**src/rtl/bist_pkg.sv**
```systemverilog
// Shared types and default configuration values for the LFSR/MISR self-test controller.
package bist_pkg;

  typedef enum logic [2:0] {
    ST_IDLE,
    ST_LOAD,
    ST_RUN,
    ST_SETTLE,
    ST_COMPARE,
    ST_DONE
  } bist_state_e;

  // Default run configurations; override per characterised LFSR/MISR pair.
  localparam logic [3:0]  LFSR_POLY_4      = 4'b1001;
  localparam logic [3:0]  GOLDEN_SIG_4     = 4'hA;
  localparam int          PATTERN_COUNT_4  = 15;

  localparam logic [15:0] LFSR_POLY_16     = 16'b1011_0100_0000_0001;
  localparam logic [15:0] GOLDEN_SIG_16    = 16'h5A3C;
  localparam int          PATTERN_COUNT_16 = 1024;

endpackage

```
**src/rtl/bist_pattern_cnt.sv**
```systemverilog
// Saturating pattern counter with synchronous clear; tc flags that the next
// enabled cycle brings the count to TERM.
module bist_pattern_cnt #(
  parameter int CNT_WIDTH = 16,
  parameter int TERM      = 15
) (
  input  logic                 clk,
  input  logic                 rst_n,
  input  logic                 clr,
  input  logic                 en,
  output logic [CNT_WIDTH-1:0] cnt,
  output logic                 tc
);

  localparam logic [CNT_WIDTH-1:0] CNT_MAX = '1;
  localparam logic [CNT_WIDTH-1:0] TERM_M1 = (TERM > 0) ? CNT_WIDTH'(TERM - 1) : '0;

  always_ff @(posedge clk or negedge rst_n) begin
    if (!rst_n)                      cnt <= '0;
    else if (clr)                    cnt <= '0;
    else if (en && cnt != CNT_MAX)   cnt <= cnt + CNT_WIDTH'(1);
  end

  assign tc = (cnt == TERM_M1);

endmodule

```
**src/rtl/bist_ctrl.sv**
```systemverilog
// Self-test sequencer: seed reload, PATTERN_COUNT enabled cycles, settle, signature compare.
// Define BIST_SIG_CAPTURE_EN to add the sig_out diagnostic capture register.
module bist_ctrl
  import bist_pkg::*;
#(
  parameter int                     LFSR_LENGTH   = 4,
  parameter int                     CNT_WIDTH     = 16,
  parameter int                     PATTERN_COUNT = 15,
  parameter logic [LFSR_LENGTH-1:0] GOLDEN_SIG    = LFSR_LENGTH'(4'hA)
) (
  input  logic                   lfsr_clk,
  input  logic                   resetn,
  input  logic                   start,
  input  logic                   abort,
  output logic                   seed_load,
  output logic                   lfsr_en,
  output logic                   misr_en,
  input  logic [LFSR_LENGTH-1:0] misr_state_in,
  output logic [CNT_WIDTH-1:0]   pattern_cnt,
`ifdef BIST_SIG_CAPTURE_EN
  output logic [LFSR_LENGTH-1:0] sig_out,
`endif
  output logic                   busy,
  output logic                   done,
  output logic                   pass,
  output logic                   fail
);

  localparam logic HAS_PATTERNS = (PATTERN_COUNT > 0);

  if (PATTERN_COUNT < 0 || (PATTERN_COUNT >> CNT_WIDTH) != 0) begin : g_cnt_range
    $error("bist_ctrl: PATTERN_COUNT does not fit in CNT_WIDTH");
  end

  bist_state_e state;
  logic        cnt_clr, cnt_en, cnt_tc;

  // Counter clears on the edge that enters LOAD, so LOAD already shows zero.
  assign cnt_clr = (state == ST_IDLE || state == ST_DONE) && start && !abort;
  assign cnt_en  = (state == ST_RUN);

  bist_pattern_cnt #(
    .CNT_WIDTH (CNT_WIDTH),
    .TERM      (PATTERN_COUNT)
  ) u_cnt (
    .clk   (lfsr_clk),
    .rst_n (resetn),
    .clr   (cnt_clr),
    .en    (cnt_en),
    .cnt   (pattern_cnt),
    .tc    (cnt_tc)
  );

  always_ff @(posedge lfsr_clk or negedge resetn) begin
    if (!resetn) begin
      state     <= ST_IDLE;
      seed_load <= 1'b0;
      lfsr_en   <= 1'b0;
      misr_en   <= 1'b0;
      busy      <= 1'b0;
      done      <= 1'b0;
      pass      <= 1'b0;
      fail      <= 1'b0;
`ifdef BIST_SIG_CAPTURE_EN
      sig_out   <= '0;
`endif
    end else if (abort) begin
      state     <= ST_IDLE;
      seed_load <= 1'b0;
      lfsr_en   <= 1'b0;
      misr_en   <= 1'b0;
      busy      <= 1'b0;
      done      <= 1'b0;
      pass      <= 1'b0;
      fail      <= 1'b0;
    end else begin
      case (state)
        ST_IDLE, ST_DONE: begin
          if (start) begin
            state     <= ST_LOAD;
            seed_load <= 1'b1;
            busy      <= 1'b1;
            done      <= 1'b0;
            pass      <= 1'b0;
            fail      <= 1'b0;
          end
        end
        ST_LOAD: begin
          seed_load <= 1'b0;
          if (HAS_PATTERNS) begin
            state   <= ST_RUN;
            lfsr_en <= 1'b1;
            misr_en <= 1'b1;
          end else begin
            state   <= ST_SETTLE;
          end
        end
        ST_RUN: begin
          if (cnt_tc) begin
            state   <= ST_SETTLE;
            lfsr_en <= 1'b0;
            misr_en <= 1'b0;
          end
        end
        ST_SETTLE: state <= ST_COMPARE;
        ST_COMPARE: begin
          state <= ST_DONE;
          busy  <= 1'b0;
          done  <= 1'b1;
          pass  <= (misr_state_in == GOLDEN_SIG);
          fail  <= (misr_state_in != GOLDEN_SIG);
`ifdef BIST_SIG_CAPTURE_EN
          sig_out <= misr_state_in;
`endif
        end
        default: state <= ST_IDLE;
      endcase
    end
  end

endmodule

```
**config.mk**
```make
export PLATFORM = asap7
export DESIGN_NAME = bist_ctrl
export DESIGN_NICKNAME = d
export VERILOG_FILES = /design/src/rtl/bist_pkg.sv /design/src/rtl/bist_pattern_cnt.sv /design/src/rtl/bist_ctrl.sv
export SDC_FILE = /design/constraint.sdc
export NUM_CORES = 1
export LEC_CHECK = 0
export BUFFER_PORTS_ARGS = -buffer_cell BUFx3_ASAP7_75t_R
export CAP_MARGIN = 20
export CORE_UTILIZATION = 60
export CORNER = BC
export CTS_BUF_LIST = BUFx8_ASAP7_75t_R
export CTS_CLUSTER_DIAMETER = 5
export DETAILED_ROUTE_END_ITERATION = 6
export GPL_TIMING_DRIVEN = 0
export PLACE_DENSITY = 0.92
export SLEW_MARGIN = 20
export SYNTH_ARGS = -nofsm -noshare
export SYNTH_HDL_FRONTEND = slang
export SYNTH_SLANG_ARGS = --single-unit
```
**constraint.sdc**
```tcl
# times in ps, capacitances in fF
create_clock -name lfsr_clk -period 414 [get_ports lfsr_clk]
set_clock_uncertainty 5 [all_clocks]
set_input_delay 41.4 -clock lfsr_clk [delete_from_list [all_inputs] [get_ports lfsr_clk]]
set_output_delay 41.4 -clock lfsr_clk [all_outputs]
set_load 2 [all_outputs]
```
# [After elaboration in Yosys (flattened, before gate mapping)]
# Cells that the tools add are included.
[classes] muxes=21 eq_ne=11 addsub=1 n_reduce_logical=15
[op_table] op="$mux W16" count=2
[op_table] op="$add A16 B1 Y16 const B" count=1
[op_table] op="$eq A16 B4 Y1 const B" count=1
[op_table] op="$ne A16 B16 Y1 const B" count=1
[op_table] op="$pmux W3 S5" count=1
[op_table] op="$pmux W1 S2" count=6
[op_table] op="$mux W1" count=9
[op_table] op="$mux W3" count=3
[op_table] op="$reduce_bool A3 Y1" count=3
[op_table] op="$reduce_and A2 Y1" count=4
[op_table] op="$eq A3 B2 Y1 const B" count=2
[op_table] op="$eq A3 B3 Y1 const B" count=2
[op_table] op="$ne A3 B3 Y1 const B" count=2
[op_table] op="$eq A4 B4 Y1 const B" count=1
[op_table] op="$ne A4 B4 Y1 const B" count=1
[op_table] op="$eq A3 B1 Y1 const B" count=1
[op_table] op="$logic_and A1 B1 Y1" count=3
[op_table] op="$logic_not A3 Y1" count=1
[op_table] op="$reduce_bool A2 Y1" count=1
[op_table] op="$reduce_or A2 Y1" count=1
[op_table] op="$logic_not A1 Y1" count=1
[op_table] op="$logic_or A1 B1 Y1" count=1
[word_totals] register_bits=25 wordCells=56

# [Longest topological paths before layout]
[depth] word_depth=5 mapped_depth=8 mapped_depth_nobuf=5

# [Cells and area by module]
# A second synthesis with hierarchy kept.
[unflattened] hier_cells=155 area_unflattened_um2=21.549
[by_module_without_submodules] mod="bist_pattern_cnt" cells_each=96 area_each_um2=13.341 n_inst=1
[by_module_without_submodules] mod="bist_ctrl" cells_each=59 area_each_um2=8.209 n_inst=1

# [Least setup slack after synthesis]
# Ideal clock, no wire load.
[synth_timing] path_type="reg2reg" from="register u_cnt.cnt[0]" to="register u_cnt.cnt[10]" setup_ps=14.5 stages_incl_launch_ff=8 slack_ps=192.1 synth_period_minus_slack_ps=221.9 t_arrival_ps=202.3 path_buffers=2 path_cell_list="DFFASRHQNx1 > OR4x2 > OR3x1 > BUFx6f > OAI21x1 > BUFx6f > AND3x1 > OR3x2"
[synth_via] elab_chain_len=3
[synth_rtl] item="start: declaration" line_no="bist_pattern_cnt.sv:11" source="output logic [CNT_WIDTH-1:0] cnt,"
[synth_rtl] item="start signal: assignment" line_no="bist_pattern_cnt.sv:21" source="else if (en && cnt != CNT_MAX) cnt <= cnt + CNT_WIDTH'(1);"
[synth_rtl] item="$add A16 B1 Y16 or $ne A16 B16 Y1 (tied branches)" line_no="bist_pattern_cnt.sv:21"
[synth_rtl] item="$mux W16 or $logic_and A1 B1 Y1 (tied branches)" line_no="bist_pattern_cnt.sv:21"
[synth_rtl] item="$mux W16 or $reduce_bool A2 Y1 (tied branches)"
# Parallel ways exist; a longest one is shown, timed or not. The select of a mux whose other input is x is not followed.
# A chain may end at the register's enable or synchronous reset.

# [Worst setup path in the final report]
# Ends and elaborated chain as after synthesis.

==> flow_summary.json <==
{
  "outcome": "complete, no violations",
  "gp_congestion": 0.504,
  "avgSynthCellArea_sq_um": 0.133,
  "p_per_area_nw_per_um2": 7020,
  "wl_per_cell_um": 1.63,
  "fin_cells": 268,
  "antennaDiodeCount": 0,
  "dieHeight_um": 8.08,
  "dpl.cell_count": 264,
  "ff_latch_area_sq_um": 9.48,
  "critPathCapture": "u_cnt.cnt[10]$_DFFE_PN0P_",
  "areaGrowthSynthToFinish_pct": 24.6,
  "yosysMostFrequentCell": "INVx1",
  "cap_violations": 0,
  "tightest_slew_ps": 58.5,
  "hold_class": "input port to asynchronous set/reset pin",
  "synth_cell_type_count": 30,
  "worst_slack_ps": 172,
  "grt_use_total_pct": 8.66,
  "cts_hold_buf": 0,
  "postCtsSetupBuffers": 0,
  "fmax_mhz": 4140,
  "port_buffers": 29,
  "synth.area.top_cells": "DFFASRHQNx1 43%, INVx1 6.1%, AND3x1 5.1%",
  "netlist_area_sq_um": 22.2,
  "rr_worst_depth": 7,
  "rsz0062_at_grt": "false",
  "period_minus_slack_ps": 242,
  "wl_m2_um": 143,
  "ys.flop_type": "DFFASRHQNx1",
  "first_iter_violations": 40,
  "pin_count": 31,
  "tns_ps": 0,
  "grt_pass1_vias": 1654,
  "regToRegEndpoint": "u_cnt.cnt[10]$_DFFE_PN0P_",
  "ant_nets": 0,
  "min_period_over_period_pct": 58.4,
  "first_pass_iters": 4,
  "hold_violations": 0,
  "timing.rr.start": "u_cnt.cnt[0]$_DFFE_PN0P_",
  "worst-path-max-fanout": 10,
  "synth_top_cell_by_area": "DFFASRHQNx1",
  "ys_ff_latch": 25,
  "critical_path.top_delay_family": "simple AND/OR/NAND/NOR gates",
  "syn_inst": 167,
  "ys_warn_count": 1,
  "dieArea_sq_um": 65.2,
  "irDropWorstVdd_mv": 2.64,
  "path_buf_inv": 2,
  "grt.overflow.total": 0,
  "fp.dieW_um": 8.08,
  "nets": 233,
  "clk_path_buf_depth": 2,
  "startpoint_type": "flip-flop",
  "cts.htree.levels": 1,
  "drive_gt1_share_pct": 29.5,
  "synth_common_cells": "31 x INVx1, 25 x DFFASRHQNx1, 13 x AND3x1, 13 x AO21x1, 9 x AND4x1",
  "wl_m4_um": 47,
  "fin_hold_ws_ps": 6.67,
  "fp.coreArea_sq_um": 35.9,
  "slew_viol_final": 0,
  "leakagePower_nw": 14.8,
  "crit_type": "flip-flop to flip-flop",
  "cts.clk_slew.worst_paths_ps": 14,
  "grt_max_degree": 26,
  "ctsResizeCount": 0,
  "cp.arrival_ps": 259,
  "crit_path_end_kind": "flip-flop",
  "crit_top_cell": "BUFx6f",
  "cts_tree": "built",
  "pre_cts_ws_ps": 179,
  "yosysTopAreaCellShare_pct": 42.8,
  "fin_util_pct": 76.9,
  "path_cells": "OR4x2 -> OR3x1 -> BUFx6f -> OAI21x1 -> BUFx6f -> AND3x1 -> OR3x2",
  "fill_cells": 203,
  "cpMaxStageDelayCell": "DFFASRHQNx1",
  "crit_path_start": "u_cnt.cnt[0]$_DFFE_PN0P_",
  "numCtsBuffers": 3,
  "synth-async-reset-ratio_pct": 100,
  "max_stage_delay_ps": 59,
  "cts_root_buffer": "BUFx8",
  "cts_sinks": 25,
  "initial_core_util_pct": 61.7,
  "path_depth": 7,
  "critPathRequiredTime_ps": 432,
  "grt_pass1_wl_um": 726,
  "clk_latency_ps": 35,
  "rows": 22,
  "hpwl_um": 326,
  "synth_seq_area_share_pct": 42.8,
  "multi_input_area_sq_um": 10.4,
  "via_per_inst": 6.33,
  "setup_violations": 0,
  "wl_m3_um": 228,
  "drc": 0,
  "via_count": 1697,
  "routed_wl_um": 436,
  "slew_headroom_pct": 81.7,
  "reg2reg_slack_ps": 172
}
-- worst min-delay path by stage --
stage / end / slack [ps] / depth (start not counted)
6_report: u_cnt.cnt[2]$_DFFE_PN0P_ / 7 / 1
3_5_place_dp: busy$_DFFE_PN0P_ / 33 / 1
2_1_floorplan: busy$_DFFE_PN0P_ / 19 / 0
4_1_cts: u_cnt.cnt[2]$_DFFE_PN0P_ / 7 / 1
5_1_grt: u_cnt.cnt[1]$_DFFE_PN0P_ / 7 / 1
3_3_place_gp: done$_DFFE_PN0P_ / 33 / 1
-- cell usage in the layout, fill, tap and decap left out, types with 2 or more instances in the layout --
cell and count:
AND4x1 9, BUFx8 3, AOI211x1 3, OAI21x1 7
OR4x1 3, NAND2x1 7, BUFx6f 2, XNOR2x2 2
OR4x2 2, TIEHIx1 25, XOR2x2 2, AND2x2 3
AO21x1 13, NOR2x1 5, OA211x2 4, AND3x1 13
BUFx3 31, OR3x1 8, BUFx2 6, AOI21x1 4
OR3x2 2, OA21x2 6, INVx1 31, DFFASRHQNx1 25
-- per-layer routing --
metal  part of all wire (%)  vias to the layer above  track usage (%)
M5                      3.7                        0             3.11
M2                       33                      901             16.8
M1                        -                      655                -
M4                       11                       21             2.83
M7                        0                        -                0
M6                        0                        0                0
M3                       52                      120             19.4
-- worst reg2reg max path, delay by kind of cell, from the launching register on --
family / cells / stage delay, ps
buffers and inverters: 2 / 39
AND/OR/NAND/NOR: 4 / 110
AO/OA/AOI/OAI: 1 / 17
flip-flops: 1 / 59
-- power by group --
group	switching [W]	total, W	leakage, nW	internal, W
sequential	0.00000738	0.0000697	2.54	0.0000623
combinational	0.0000304	0.0000611	11.7	0.0000307
clock	0.0000292	0.0000630	0.489	0.0000338
total	0.0000670	0.000194	14.8	0.000127
-- registers in the layout (all words and copies together) (netlist names) --
signal     flops
u_cnt.cnt     16
state          3
busy           1
done           1
fail           1
misr_en        1
pass           1
seed_load      1
-- per-stage QoR --
step / total power [W] / area [sq um]
floorplan: 0.000116 / 23.2
global placement: 0.000131 / 27.0
detailed placement: 0.000132 / 27.0
CTS: 0.000194 / 27.6
global route: 0.000199 / 27.6
finish: 0.000194 / 27.6
-- logic make-up after synthesis --
logic type               Yosys count  share of synthesized area [%]
buffers and inverters             41                           10.2
AND/OR/NAND/NOR                   56                           23.9
adder cells (fa/ha/maj)            1                          0.592
XOR/XNOR                           4                           2.89
flip-flops                        25                           42.8
other                              1                          0.197
AO/OA/AOI/OAI                     39                           19.5
-- area by class of cell --
type	count	area share (%)
Multi-Input combinational cell	100	37.6
Sequential cell	25	34.3
Timing Repair Buffer	29	9.19
Inverter	31	4.91
Tap cell	44	4.65
Tie cell	25	3.96
Buffer	10	3.27
Clock buffer	3	1.90
Clock inverter	1	0.211
(Power assumes the default switching activity.)
